--- src/rtl/pwm_pkg.sv ---
// Shared register map, counter mode encoding and ctrl bit layout for the PWM block.
package pwm_pkg;

    localparam int unsigned ADDR_PERIOD = 0;
    localparam int unsigned ADDR_CTRL   = 1;
    localparam int unsigned ADDR_DUTY0  = 2;

    typedef enum logic {
        ModeEdge   = 1'b0,
        ModeCenter = 1'b1
    } pwm_mode_e;

    localparam int unsigned CTRL_MODE_BIT = 0;
    localparam int unsigned CTRL_EN_LSB   = 1;

    // Polarity field sits directly above the per-channel enable field.
    function automatic int unsigned ctrl_pol_lsb(input int unsigned num_ch);
        return CTRL_EN_LSB + num_ch;
    endfunction

endpackage

--- src/rtl/pwm_channel_cmp.sv ---
// One PWM channel: duty compare against the shared counter, enable/polarity, output flop.
module pwm_channel_cmp #(
    parameter int unsigned CNT_W = 12
) (
    input  logic             clk,
    input  logic             rst_n,
    input  logic [CNT_W-1:0] i_cnt,
    input  logic [CNT_W-1:0] i_duty,
    input  logic             i_en,
    input  logic             i_pol,
    output logic             o_pwm
);

    logic w_raw;
    logic r_pwm;

    assign w_raw = (i_cnt < i_duty);

    always_ff @(posedge clk or negedge rst_n) begin
        if (!rst_n) begin
            r_pwm <= 1'b0;
        end else begin
            r_pwm <= i_en ? (w_raw ^ i_pol) : i_pol;
        end
    end

    assign o_pwm = r_pwm;

endmodule

--- src/rtl/pwm_multichannel.sv ---
// Multichannel PWM: shared edge/center-aligned counter with shadowed period, duty and
// mode that commit together at a period boundary.
module pwm_multichannel
    import pwm_pkg::*;
#(
    parameter int unsigned NUM_CH = 4,
    parameter int unsigned CNT_W  = 12,
    parameter int unsigned ADDR_W = 3
) (
    input  logic              clk,
    input  logic              rst_n,
    input  logic              wr_en,
    input  logic [ADDR_W-1:0] wr_addr,
    input  logic [CNT_W-1:0]  wr_data,
    input  logic              out_en,
    output logic [NUM_CH-1:0] pwm_out,
    output logic              period_tick
);

    localparam int unsigned PolLsb = ctrl_pol_lsb(NUM_CH);

    logic [CNT_W-1:0]  r_period_sh, r_period_act;
    logic [CNT_W-1:0]  r_duty_sh  [NUM_CH];
    logic [CNT_W-1:0]  r_duty_act [NUM_CH];
    pwm_mode_e         r_mode_sh, r_mode_act;
    logic [NUM_CH-1:0] r_en, r_pol;
    logic [CNT_W-1:0]  r_cnt, w_cnt_d, w_last;
    logic              r_dir, w_dir_d;
    logic              r_pending, r_bnd, r_tick;
    logic              w_idle, w_boundary, w_load, w_shadow_wr;
    int unsigned       w_addr;

    assign w_addr      = 32'(wr_addr);
    assign w_last      = r_period_act - CNT_W'(1);
    assign w_shadow_wr = wr_en && ((w_addr == ADDR_PERIOD) || (w_addr == ADDR_CTRL) ||
                         ((w_addr >= ADDR_DUTY0) && (w_addr < ADDR_DUTY0 + NUM_CH)));

    // r_dir = 1 while counting down (center mode only).
    always_comb begin
        w_cnt_d    = r_cnt;
        w_dir_d    = r_dir;
        w_boundary = 1'b0;
        w_idle     = (r_period_act == '0);
        if (w_idle) begin
            w_cnt_d = '0;
            w_dir_d = 1'b0;
        end else if (r_mode_act == ModeEdge) begin
            if (r_cnt >= w_last) begin
                w_boundary = 1'b1;
                w_cnt_d    = '0;
            end else begin
                w_cnt_d = r_cnt + CNT_W'(1);
            end
        end else if (r_dir || (r_cnt >= w_last)) begin
            // Turnaround and boundary coincide when the top count is 0 or 1 (P = 1, 2).
            if (r_cnt <= CNT_W'(1)) begin
                w_boundary = 1'b1;
                w_cnt_d    = '0;
                w_dir_d    = 1'b0;
            end else begin
                w_cnt_d = r_cnt - CNT_W'(1);
                w_dir_d = 1'b1;
            end
        end else begin
            w_cnt_d = r_cnt + CNT_W'(1);
        end
        w_load = r_pending && (w_idle || w_boundary);
    end

    always_ff @(posedge clk or negedge rst_n) begin
        if (!rst_n) begin
            r_period_sh  <= '0;
            r_period_act <= '0;
            r_mode_sh    <= ModeEdge;
            r_mode_act   <= ModeEdge;
            r_en         <= '0;
            r_pol        <= '0;
            r_cnt        <= '0;
            r_dir        <= 1'b0;
            r_pending    <= 1'b0;
            r_bnd        <= 1'b0;
            r_tick       <= 1'b0;
            for (int k = 0; k < NUM_CH; k++) begin
                r_duty_sh[k]  <= '0;
                r_duty_act[k] <= '0;
            end
        end else begin
            r_cnt  <= w_cnt_d;
            r_dir  <= w_dir_d;
            r_bnd  <= w_boundary;
            r_tick <= r_bnd;
            if (wr_en && (w_addr == ADDR_PERIOD)) begin
                r_period_sh <= wr_data;
            end
            if (wr_en && (w_addr == ADDR_CTRL)) begin
                r_mode_sh <= pwm_mode_e'(wr_data[CTRL_MODE_BIT]);
                r_en      <= wr_data[CTRL_EN_LSB +: NUM_CH];
                r_pol     <= wr_data[PolLsb +: NUM_CH];
            end
            // A write landing on the load cycle keeps the flag set for the next boundary.
            if (w_load) begin
                r_period_act <= r_period_sh;
                r_mode_act   <= r_mode_sh;
            end
            for (int k = 0; k < NUM_CH; k++) begin
                if (wr_en && (w_addr == ADDR_DUTY0 + k)) begin
                    r_duty_sh[k] <= wr_data;
                end
                if (w_load) begin
                    r_duty_act[k] <= r_duty_sh[k];
                end
            end
            if (w_shadow_wr) begin
                r_pending <= 1'b1;
            end else if (w_load) begin
                r_pending <= 1'b0;
            end
        end
    end

    assign period_tick = r_tick;

    for (genvar g = 0; g < NUM_CH; g++) begin : g_ch
        pwm_channel_cmp #(
            .CNT_W(CNT_W)
        ) u_cmp (
            .clk   (clk),
            .rst_n (rst_n),
            .i_cnt (r_cnt),
            .i_duty(r_duty_act[g]),
            .i_en  (out_en & r_en[g]),
            .i_pol (r_pol[g]),
            .o_pwm (pwm_out[g])
        );
    end

endmodule
--- config.mk ---
export PLATFORM = asap7
export DESIGN_NAME = pwm_multichannel
export DESIGN_NICKNAME = d
export VERILOG_FILES = /design/src/rtl/pwm_pkg.sv /design/src/rtl/pwm_channel_cmp.sv /design/src/rtl/pwm_multichannel.sv
export SDC_FILE = /design/constraint.sdc
export NUM_CORES = 1
export LEC_CHECK = 0
export ABC_AREA = 1
export BUFFER_PORTS_ARGS = -buffer_cell BUFx2_ASAP7_75t_R
export CELL_PAD_IN_SITES_DETAIL_PLACEMENT = 0
export CELL_PAD_IN_SITES_GLOBAL_PLACEMENT = 2
export CORE_ASPECT_RATIO = 0.5
export CORE_UTILIZATION = 39
export CORNER = TC
export CTS_CLUSTER_DIAMETER = 8
export DETAILED_ROUTE_END_ITERATION = 7
export PLACE_DENSITY = 0.88
export SLEW_MARGIN = 20
export SYNTH_ARGS = -nofsm -noshare
export SYNTH_HDL_FRONTEND = slang
export SYNTH_SLANG_ARGS = --single-unit
--- constraint.sdc ---
# times in ps, capacitances in fF
create_clock -name clk -period 410 [get_ports clk]
set_clock_uncertainty 10 [all_clocks]
set_input_delay 20.5 -clock clk [delete_from_list [all_inputs] [get_ports clk]]
set_output_delay 20.5 -clock clk [all_outputs]
set_load 2 [all_outputs]
Word level (Yosys, flattened, before mapping)
Index checks and enable logic that the tools add are counted.
- $lt $le $gt $ge: 8
- equal/unequal tests: 5
- reductions and logical operators: 19
- multiplexer cells: 20
- $add $sub $neg: 3
- bitwise logic cells: 8
- operator list (operator ; number):
    2-to-1 mux 12 bit ; 5
    < comparator 12 bit ; 4
    zero test 32 bit ; 1
    subtractor 12 x 1 -> 12 bit, second input constant ; 2
    2-to-1 mux 1 bit ; 15
    adder 12 x 1 -> 12 bit, second input constant ; 1
    greater-or-equal comparator 12 bit ; 1
    less-or-equal comparator 12 x 1 -> 1 bit, second input constant ; 1
    zero test 12 bit ; 1
    logical AND 1 bit ; 9
    equality test 3 x 2 -> 1 bit, second input constant ; 2
    equality test 3 bit, second input constant ; 2
    nonzero test 2 bit ; 3
    AND 1 bit ; 4
    logical OR 1 bit ; 4
    bitwise XOR 1 bit ; 4
    equality test 3 x 1 -> 1 bit, second input constant ; 1
    greater-or-equal comparator 3 x 2 -> 1 bit, second input constant ; 1
    < comparator 3 bit, second input constant ; 1
    AND reduction 2 bit ; 1
- word-level logic and storage cells: 86
- input bits: 19
- flip-flop bits (word level): 150
- output and inout bits: 5

Logic depth before layout (Yosys ltp)
Gate-level depths: netlist of run 1.
- depth in word-level cells: 10
- gate-level depth with buffers: 16
- mapped depth without buffers: 14

Hierarchy
Synthesis of run 1 repeated with hierarchy kept, for this count alone.
- cell total of the unflattened synthesis: 1180
- area total of the unflattened synthesis: 149.737 um^2
- by module, submodules not included (module ; cells each ; area each (um^2) ; seq. area each (um^2) ; instances):
    pwm_multichannel ; 880 ; 119.294 ; 55.346 ; 1
    pwm_channel_cmp ; 75 ; 7.611 ; 0.379 ; 4

Worst setup path before layout of run 1
OpenSTA, ideal clock, no wires.
- kind: reg-to-reg
- start point: register r_period_act[0]
- end point: register r_mode_act
- arrival: 429.9 ps
- setup time: 22.8 ps
- path slack: -52.6 ps
- stages on the path, launching flop included: 15
- required time: 377.2 ps
- path buffers: 1
- period minus slack after synthesis: 462.6 ps
- cells stage by stage: DFFASRHQNx1 > NAND2x2 > NOR2x2 > NAND3x2 > NOR2x2 > XOR2x2 > AOI21x1 > NAND2x1 > NOR3x1 > NOR2x2 > OAI21x1 > AOI21x1 > BUFx6f > OAI21x1 > NAND2x2
- longest elaborated chain between the ends: 8
- elaborated cells on any way between the ends: 10
- those cells by class: add/sub: 1; order compare: 1; mux: 4; reduce/logical: 4
- RTL lines (item ; RTL line ; text):
    start: declaration ; pwm_multichannel.sv:22 ; logic [CNT_W-1:0] r_period_sh, r_period_act;
    start signal: assignment ; pwm_multichannel.sv:102 ; r_period_act <= r_period_sh;
    subtractor 12 x 1 -> 12 bit ; pwm_multichannel.sv:34 ; assign w_last = r_period_act - CNT_W'(1);
    greater-or-equal comparator 12 bit ; pwm_multichannel.sv:48, pwm_multichannel.sv:54 ;
    logical OR 1 bit ; pwm_multichannel.sv:54 ; end else if (r_dir || (r_cnt >= w_last)) begin
    2-to-1 mux 1 bit ; pwm_multichannel.sv:54 ;
    2-to-1 mux 1 bit ; pwm_multichannel.sv:47 ; end else if (r_mode_act == ModeEdge) begin
    2-to-1 mux 1 bit ; pwm_multichannel.sv:44 ; if (w_idle) begin
    logical OR 1 bit (*) ; pwm_multichannel.sv:67 ; w_load = r_pending && (w_idle || w_boundary);
    logical AND 1 bit (*) ; pwm_multichannel.sv:67 ;
    end signal: assignment ; pwm_multichannel.sv:75 ; r_mode_act <= ModeEdge;
    end signal: assignment ; pwm_multichannel.sv:103 ; r_mode_act <= r_mode_sh;
    end: declaration ; pwm_multichannel.sv:25 ; pwm_mode_e r_mode_sh, r_mode_act;
Mark *: on every way between the ends. The rest lies on a longest branch, timed or not.
A chain may end at the register's enable or synchronous reset.

Worst setup path after layout of run 1
- start point: register r_period_act[0]
- end point: register r_duty_act[35] (netlist bit)
- longest elaborated chain between the ends: 8
- elaborated cells on any way between the ends: 10
- those cells by class: add/sub: 1; order compare: 1; mux: 4; reduce/logical: 4
- RTL lines (item ; RTL line ; text):
    subtractor 12 x 1 -> 12 bit ; pwm_multichannel.sv:34 ;
    greater-or-equal comparator 12 bit ; pwm_multichannel.sv:48, pwm_multichannel.sv:54 ;
    logical OR 1 bit ; pwm_multichannel.sv:54 ;
    2-to-1 mux 1 bit ; pwm_multichannel.sv:54 ;
    2-to-1 mux 1 bit ; pwm_multichannel.sv:47 ;
    2-to-1 mux 1 bit ; pwm_multichannel.sv:44 ;
    logical OR 1 bit (*) ; pwm_multichannel.sv:67 ;
    logical AND 1 bit (*) ; pwm_multichannel.sv:67 ;
    end signal: indexed assignment ; pwm_multichannel.sv:110 ; r_duty_act[k] <= r_duty_sh[k];
    end: declaration ; pwm_multichannel.sv:24 ; logic [CNT_W-1:0] r_duty_act [NUM_CH];
Marked as above.

==> metrics, run 1 <==
number of global-route vias before repair between 8k and 9k; share of cells above drive strength 1 a little over a quarter; pin count of the biggest net entering global routing 62; critical path class reg2reg; slew margin rel. approximately a quarter; vias per cell just under 7; CP startpoint kind register; RePlAce Congestion about 0.57; Synth Cell Area between 100 and 150 um^2; Peak VDD IR 0.00560 V; Netlist cell types 34; Antenna Cells 0; die height between 15 and 20 um; final hold vios 0; WP buf/inv 3; power per cell area roughly 17000 nW/um^2; CTS tree built; final wirelength between 3000 and 4000 um; root buffer cell BUFx8; Max Freq between 2000 and 2500 MHz; Pwr Total about 2.8 mW; RSZ-0062 raised after global routing true; Leakage between 100 and 150 nW; worst-skew pair later-pin latency between 70 and 80 ps; top cell type's share of synthesized area roughly two fifths; crit path max fanout 8; Cell Rows just under 50; Area Growth Syn to Fin 21.4%; Port Buf Inserts 23; WL/cell 2.20 um; fin cells ~1.4k; Final setup viols 67; Flop pwr share a little under a quarter; hold crit path type in2reg; Slew Viols, Final 0; overall routing resource usage ~8.7%; Clock transition at path regs 13 ps; most frequent CP cell OAI21x1; clock tree buffer depth 2; combinational power share approximately 58%; clock network fraction of design power 18.3%; Least-Margin Pin Slew 239 ps; multi-input logic area between 70 and 80 um^2; CP max-delay cell DFFASRHQNx1; Place WS -28.8 ps; Sink Count 150; CP Cell Sequence NAND2x2 -> NOR2x2 -> NAND2x2 -> OAI21x1 -> INVx2 -> NOR2x1 -> XOR2x2 -> OAI21x1 -> OAI21x1 -> AOI211x1 -> OAI21x1 -> BUFx6f -> BUFx6f -> NAND3x1 -> NAND2x2; grt ovf 0; CP delay by family, top simple AND/OR/NAND/NOR gates; Ys Warns 1; CP max stage delay slightly below 70 ps; Initial Util between 30% and 40%; max cap viols 0; post-route ant nets 0; post-synthesis sequential area ratio 40.7%; detailed-router iteration count before antenna repair 3; FF/Latch Area 56.9 um^2; average cell area after synthesis 0.140 um^2; fill cell count between 1.5k and 2k; synthesized instance count 1000; Area after DPL about 150 um^2; largest area contributor in the netlist DFFASRHQNx1; first-pass GRT wire length between 4000 and 5000 um; DPL Wire Length around 2200 um; post-route core utilization a little under half; critical path endpoint category register; Die ar. 443 um^2; TritonCTS buffer count 17; CTS H-tree depth 4; flops & latches, synth 150; crit path time final 440 ps; P_sw approximately 1.2 mW; die width between 20 and 30 um; crit share post-route 107%; Core ar. roughly 350 um^2; Internal between 1.5 and 2 mW; DRT iter0 DRCs ~210; DP Cell Count between 1k and 1.5k; outcome complete, but fails checks; Sw Share a little over two fifths; failing checks setup timing; Critical Path AT 486 ps; final net count roughly 1.3k; drc violations 0; PnR worst setup slack -29.9 ps; Via Count between 9k and 10k; post-route cell area ~170 um^2; main area contributors after synthesis DFFASRHQNx1 41%, NAND3x1 7.3%, OAI21x1 7.1%, NOR2x1 6.5%, NAND2x2 6.4%; IO Count 24; Data required, critical path 456 ps
## worst register-to-register path, delay by kind of cell (launching register included)
family          cells  stage delay (ps)
simple gates        6              118
buf+inv             3               75
compound gates      5              109
xor+xnor            1               38
flops               1               68
## sequential cells by signal, summed over array words and instances, names as in the netlist
name              flops
r_duty_act           48
r_duty_sh            48
r_cnt                12
r_period_act         12
r_period_sh          12
g_ch.u_cmp.o_pwm      4
r_en                  4
r_pol                 4
period_tick           1
r_bnd                 1
r_dir                 1
r_mode_act            1
r_mode_sh             1
r_pending             1
## metrics by stage
stage,hold slack (ps),TNS (ps)
detailed placement,35.1,-1494
CTS,0.539,-1291
global route,3.12,-2843
global placement,33.7,-1305
finish,5.21,-1487
floorplan,-10.7,-2921
## metal layers
| layer | wire length (um) | global-route usage, % |
|---|---|---|
| M3 | 1510 | 17.2 |
| M7 | 0 | 0 |
| M4 | 297 | 2.56 |
| M2 | 1230 | 21.2 |
| M6 | 0 | 0 |
| M5 | 52 | 1.39 |
## area by class of cell
| class | instances | area share, % |
|---|---|---|
| multi-input cells | 615 | 42.8 |
| repair buffers | 159 | 8.99 |
| clock inverters | 9 | 0.610 |
| clock buffers | 22 | 3.54 |
| tie cells | 150 | 3.87 |
| inverters | 174 | 4.53 |
| flip-flops and latches | 150 | 33.5 |
| well taps | 123 | 2.11 |
## placed cells by master, fill, tap and decap left out, types with 14 or more instances in the layout
cell type,synthesis,layout
BUFx3,8,60
NAND2x1,46,42
TIEHIx1,1,150
NOR2x1,104,104
AND3x1,20,20
INVx1,171,170
AOI21x1,31,31
BUFx2,41,73
BUFx6f,6,19
NAND3x2,1,17
AO21x1,87,87
NAND3x1,64,48
XOR2x2,16,16
XNOR2x2,16,16
OAI21x1,85,85
BUFx16f,0,16
OR3x1,14,14
NAND2x2,61,65
AND2x2,16,14
DFFASRHQNx1,150,150
## synthesized netlist by cell type
cell and number:
AO22x1 4, BUFx6f 6, XOR2x2 16, OAI21x1 85, AO221x1 4, AO21x1 87, BUFx4 6, TIEHIx1 1
BUFx2 41, OR4x1 2, OA21x2 7, NOR3x1 5, DFFASRHQNx1 150, NAND3x1 64, AND5x1 2, INVx1 171
XNOR2x2 16, MAJx2 7, NOR2x1 104, NAND2x1 46, OR5x1 1, OR3x1 14, OA211x2 5, AND3x1 20
NAND3x2 1, AND2x2 16, NAND2x2 61, INVx2 3, BUFx3 8, AOI21x1 31, AND4x1 4, NOR2x2 5
AOI22x1 6, AOI211x1 1
## power groups by stage
stage	Clock, mW	Combinational [mW]	Sequential, mW
finish	0.519	1.64	0.682
floorplan	0	1.23	0.670
CTS	0.524	1.56	0.681
detailed placement	0	1.51	0.688
global placement	0	1.49	0.686
global route	0.537	1.71	0.690
## worst paths after layout
check | start | endpoint | slack, ps | depth (start not counted)
setup / recovery | r_period_act[0] | r_duty_act[35] | -30 | 15
hold / removal | wr_data[2] | r_duty_sh[26] | 5 | 5
setup reg to reg | r_period_act[0] | r_duty_act[35] | -30 | 15
hold reg to reg | r_bnd | period_tick | 36 | 1
max in group asynchronous | rst_n | r_period_sh[0] | 283 | 5
min in group asynchronous | rst_n | r_cnt[11] | 7 | 5
## logic make-up (layout without fill, tap and decap cells)
logic type | count (synthesis) | count (layout) | share of synthesized area, %
xor+xnor | 32 | 32 | 3.67
other cells | 1 | 150 | 0.0313
simple gates | 345 | 346 | 28.2
flops | 150 | 150 | 40.7
fa+ha+maj | 7 | 7 | 0.657
buf+inv | 235 | 364 | 9.18
compound gates | 230 | 230 | 17.6
## repair_timing
item | 4_1_cts | 5_1_grt
resized for setup | 6 | 29
hold endpoints to repair | 113 | 4
hold buffers | 47 | 2
endpoints found under the setup margin | 72 | 76
setup buffers | 3 | 5
pin swaps | 2 | 18
gates cloned | 0 | 1
Power figures use the tool's default switching activity.
==> run 2: changes to the inputs <==
--- a/config.mk
+++ b/config.mk
@@ -15,6 +15,7 @@
 export CTS_CLUSTER_DIAMETER = 8
 export DETAILED_ROUTE_END_ITERATION = 7
 export PLACE_DENSITY = 0.88
+export REMOVE_ABC_BUFFERS = 1
 export SLEW_MARGIN = 20
 export SYNTH_ARGS = -nofsm -noshare
 export SYNTH_HDL_FRONTEND = slang
==> run 2 against run 1 <==
Compared with the run above:
- the flow still finishes with violations (setup timing)
- hold slack worse by 0.16 ps
- combinational power is 3% lower
- cell count is 0.50% higher
- non-clock buffer count up 7
- clock-buffer cell count did not move
- maximum frequency down 0.28%
- flip-flop and latch count unchanged
- setup slack lost 1.2 ps
- die area unchanged
- clock power grew 0.8%
- critical path depth unchanged
- routed wire length decreased by 6.6%
==> metrics, run 2 (synthesis gave the netlist of run 1 again) <==
CP startpoint kind register; critical path endpoint category register; DRT iter0 DRCs 203; pin count of the biggest net entering global routing 151; Leakage roughly 120 nW; IO Count 24; worst r2r src r_period_act[0]; Data required, critical path 457 ps; combinational power share 57.0%; clock network fraction of design power roughly a fifth; final net count around 1.3k; CTS H-tree depth 4; root buffer cell BUFx8; TritonCTS buffer count 17; Internal 1.59 mW; Peak VDD IR about 0.005 V; Initial Util about two fifths; Regs by FF count r_duty_act (48), r_duty_sh (48); most frequent cells in the layout 169 x INVx1, 150 x DFFASRHQNx1, 150 x TIEHIx1, 103 x NOR2x1, 87 x AO21x1; post-route cell area ~170 um^2; Area after DPL around 150 um^2; max cap viols 0; Max Freq 2270 MHz; Critical Path AT approximately 490 ps; die width 28.8 um; FF/Latch Area ~57 um^2; vias per cell 6.69; final wirelength just under 3000 um; Least-Margin Pin Slew 193 ps; Via Count about 9.4k; multi-input logic area ~72 um^2; Die ar. between 400 and 500 um^2; final hold vios 0; die height about 15 um; power per cell area ~16000 nW/um^2; share of cells above drive strength 1 a little over a quarter; Area Growth Syn to Fin 20.8%; WL/cell just over 2 um; crit path time final roughly 440 ps; Cell Rows 49; clock tree buffer depth 2; crit share post-route 108%; Antenna Cells 0; Sw Share around 43%; RSZ-0062 raised after global routing true; grt ovf 0; Slew Viols, Final 0; fill cell count about 1.8k; detailed-router iteration count before antenna repair 4; Final setup viols 64; RR Endpoint r_duty_act[34]; DP Cell Count 1309; CTS tree built; critical path class reg2reg; R2R cell count 15; post-route ant nets 0; number of global-route vias before repair 8465; R2R Setup Slk -31 ps; drc violations 0; crit path max fanout 25; PnR worst setup slack -31.2 ps; RePlAce Congestion about 0.56; Clock transition at path regs 13 ps; P_sw roughly 1.2 mW; slew margin rel. between 30% and 40%; first-pass GRT wire length 4510 um; overall routing resource usage roughly 8.2%; Sink Count 150; fin cells approximately 1.4k; Flop pwr share 24.3%; outcome complete, but fails checks; failing checks setup timing; Port Buf Inserts 23; DPL Wire Length between 2000 and 2500 um; worst-skew pair later-pin latency ~81 ps; Core ar. 354 um^2; leading cell type in the layout, fill and taps excluded INVx1; hold crit path type in2async
==> run 2: cell count changes in the layout (fill, tap and decap cells not counted), sizes merged <==
cell,previous run,this run
INV,182,183
CKINVDC,1,0
BUF,181,188
==> run 2: stage by stage <==
stage	setup WS, ps	power (mW)	utilization, %	TNS [ps]	hold WS (ps)
after floorplan	-555	1.91	-	-34843	-10.7
after global placement	-24.4	2.14	43.5	-1346	37.2
after detailed placement	-28.3	2.16	43.5	-1608	37.1
after CTS	-26.2	2.74	47.0	-1268	4.29
after global routing	-44.2	2.89	47.8	-2547	6.09
final	-31.2	2.79	47.8	-1405	5.06
==> run 2: final cells by class <==
| cell class | count | area share, % |
|---|---|---|
| multi-input cells | 615 | 42.5 |
| flip-flops and latches | 150 | 33.7 |
| repair buffers | 166 | 9.22 |
| inverters | 174 | 4.56 |
| tie cells | 150 | 3.88 |
| clock buffers | 22 | 3.62 |
| well taps | 123 | 2.12 |
| clock inverters | 9 | 0.492 |
==> run 2: routing by layer <==
metal	up-vias	wire (um)	part of all wire [%]	GRT usage, %
M5	0	36	1.2	1.40
M1	3551	-	-	-
M3	451	1360	47	15.6
M4	33	300	10	2.47
M7	-	0	0	0
M6	0	0	0	0
M2	5390	1190	41	20.6
==> run 2: power by group through the flow <==
| stage | Combinational, mW | Clock, mW | Sequential (mW) |
|---|---|---|---|
| after floorplan | 1.17 | 0 | 0.744 |
| after global placement | 1.46 | 0 | 0.680 |
| after detailed placement | 1.48 | 0 | 0.683 |
| after CTS | 1.54 | 0.528 | 0.676 |
| after global routing | 1.66 | 0.543 | 0.685 |
| final | 1.59 | 0.523 | 0.675 |
==> run 2: what timing repair did <==
item | CTS | global route
hold buffers | 56 | 1
gates resized for setup | 12 | 19
setup endpoints to repair | 73 | 75
setup buffers | 3 | 6
cloned | 3 | 0
endpoints found under the hold margin | 221 | 40
pin swaps | 3 | 22
==> run 2: worst max-delay path by stage <==
stage / from / endpoint / slack, ps / depth (start not counted)
2_1_floorplan: r_pending / r_duty_act[0] / -555 / 3
3_3_place_gp: r_period_act[0] / r_period_act[4] / -24 / 15
3_5_place_dp: r_period_act[0] / r_duty_act[2] / -28 / 14
4_1_cts: r_period_act[0] / r_duty_act[17] / -26 / 15
5_1_grt: r_period_act[0] / r_duty_act[17] / -44 / 15
6_report: r_period_act[0] / r_duty_act[34] / -31 / 15
==> run 2: worst max-delay path: stages (launching register included) <==
cell         delay, ps
DFFASRHQNx1         68
NAND2x2             24
NOR2x2              22
NAND3x2             30
NOR2x2              20
BUFx3               22
NAND2x1             11
AOI21x1             12
NOR2x1              14
NAND2x1             12
NOR3x1              24
AOI211x1            22
OAI21x1             28
BUFx10              36
NAND3x1             26
NAND2x2             14
==> run 3: changes to the inputs <==
--- a/config.mk
+++ b/config.mk
@@ -6,14 +6,14 @@
 export NUM_CORES = 1
 export LEC_CHECK = 0
 export ABC_AREA = 1
-export BUFFER_PORTS_ARGS = -buffer_cell BUFx2_ASAP7_75t_R
 export CELL_PAD_IN_SITES_DETAIL_PLACEMENT = 0
 export CELL_PAD_IN_SITES_GLOBAL_PLACEMENT = 2
 export CORE_ASPECT_RATIO = 0.5
-export CORE_UTILIZATION = 39
+export CORE_UTILIZATION = 40
 export CORNER = TC
 export CTS_CLUSTER_DIAMETER = 8
 export DETAILED_ROUTE_END_ITERATION = 7
+export DONT_BUFFER_PORTS = 1
 export PLACE_DENSITY = 0.88
 export REMOVE_ABC_BUFFERS = 1
 export SLEW_MARGIN = 20
==> run 3 against run 2 <==
Compared with the run above:
- the flow still finishes with violations (setup timing)
- critical path depth up 1
- cell count up 0.21%
- flip-flop and latch count unchanged
- utilization up 2.3 points
- setup slack better by 0.11 ps
- power up 3.6%
- clock-buffer cell count unchanged
- clock power up 3%
- critical endpoint is now r_duty_act[31]
- highest routed layer unchanged
==> metrics, run 3 (synthesis gave the netlist of run 1 again) <==
outcome complete, but fails checks; failing checks setup timing; DP Cell Count about 1.3k; Area after DPL approximately 150 um^2; overall routing resource usage a little under 9%; Peak VDD IR ~0.0055 V; DPL Wire Length between 2000 and 2500 um; critical path class reg2reg; worst-skew pair later-pin latency 80 ps; Internal between 1.5 and 2 mW; Flop pwr share a little under a quarter; DRT iter0 DRCs approximately 180; post-route core utilization between 50 and 60%; post-route ant nets 0; Antenna Cells 0; Die ar. around 430 um^2; Hold Path Origin wr_data[7]; Regs by FF count r_duty_act (48), r_duty_sh (48); R2R cell count 16; slew margin rel. 26.0%; WL/cell about 2.2 um; combinational power share around 58%; die width roughly 28 um; Slew Viols, Final 0; final hold vios 0; Hold Crit Depth 4; Sw Share 42.7%; final wirelength ~3000 um; Clock transition at path regs about 14 ps; share of cells above drive strength 1 between 20% and 30%; Cell Rows 48; worst hold slack 0.308 ps; clock network fraction of design power 18.6%; Sink Count 150; TritonCTS buffer count 17; Place WS -35.3 ps; die height 15.2 um; post-route cell area approximately 170 um^2; Max Freq 2270 MHz; IO Count 24; number of global-route vias before repair between 8k and 9k; PnR worst setup slack -31.1 ps; Port Buf Inserts 0; max cap viols 0; R2R Setup Slk -31 ps; Pwr Total just under 3 mW; drc violations 0; crit path max fanout 18; CP startpoint kind register; Least-Margin Pin Slew about 240 ps; fin cells 1412; root buffer cell BUFx8; P_sw between 1 and 1.5 mW; power per cell area about 17000 nW/um^2; RePlAce Congestion approximately 0.56; crit share post-route 108%; Core ar. roughly 340 um^2; critical path launch point r_period_act[1]; clock tree buffer depth 2; grt ovf 0; critical path endpoint category register; CTS tree built; Via Count 9488; first-pass GRT wire length between 4000 and 5000 um; Initial Util 40.9%; detailed-router iteration count before antenna repair 4; Final setup viols 68; most frequent cells in the layout 170 x INVx1, 150 x DFFASRHQNx1, 150 x TIEHIx1, 103 x NOR2x1, 87 x AO21x1; hold crit path type in2reg; Data required, critical path between 400 and 500 ps; leading cell type in the layout, fill and taps excluded INVx1; worst r2r src r_period_act[1]; setup TNS -1653 ps; CTS H-tree depth 4; vias per cell 6.72; Leakage 128 nW; crit path time final between 400 and 500 ps; fill cell count around 1.7k; Area Growth Syn to Fin 22.6%; RSZ-0062 raised after global routing true; final net count 1297; pin count of the biggest net entering global routing around 140; Critical Path AT 488 ps
==> run 3: cell types whose count changed in the layout (fill, tap and decap cells not counted), moves of 4 or more <==
cell,change
NAND2x1,-5
BUFx6f,+4
BUFx3,-4
NAND2x2,+5
==> run 3: layout make-up <==
class	instances	area [um^2]	share of cell area, %
Timing Repair Buffer	170	17.5	10.2
Sequential cell	150	56.9	33.2
Clock inverter	10	1.46	0.850
Clock buffer	22	6.07	3.54
Multi-Input combinational cell	615	71.8	41.9
Tie cell	150	6.56	3.83
Tap cell	121	3.53	2.06
Inverter	174	7.68	4.48
==> run 3: worst max-delay path: stages (launching register included) <==
cell and delay (ps):
DFFASRHQNx1 68, NAND2x2 24, NOR2x2 22, BUFx3 25, XOR2x2 36, NOR2x1 13
NOR2x1 16, OAI21x1 12, AOI21x1 16, NOR3x1 24, NOR2x2 18, OAI21x1 17
AOI21x1 18, BUFx6f 30, BUFx16f 30, OAI21x1 16, NAND2x2 19
==> run 3: worst paths after layout <==
| kind | endpoint |
|---|---|
| worst max register to register | r_duty_act[31] |
| worst max-delay path | r_duty_act[31] |
| min in group asynchronous | r_duty_sh[36] |
| worst min-delay path | r_pol[2] |
| worst min register to register | period_tick |
| max in group asynchronous | r_period_act[10] |
==> run 3: repair_timing <==
item	in CTS	in global routing
endpoints found under the hold margin	223	3
cloned	3	2
setup buffers	9	2
hold buffers	81	1
pin swaps	11	35
endpoints found under the setup margin	74	76
==> run 3: metal layers <==
metal | routed length (um) | part of all wire [%] | vias to the layer above | track usage [%]
M5 | 35 | 1.1 | 0 | 1.39
M6 | 0 | 0 | 0 | 0
M2 | 1220 | 40 | 5368 | 22.0
M4 | 355 | 12 | 41 | 2.90
M1 | - | - | 3559 | -
M3 | 1430 | 47 | 520 | 16.8
M7 | 0 | 0 | - | 0
==> run 3: power by group through the flow <==
stage | logic, mW | clock network [mW] | registers, mW
4_1_cts | 1.63 | 0.542 | 0.674
5_1_grt | 1.75 | 0.556 | 0.682
3_3_place_gp | 1.46 | 0 | 0.680
3_5_place_dp | 1.47 | 0 | 0.682
2_1_floorplan | 1.17 | 0 | 0.744
6_report | 1.67 | 0.537 | 0.674
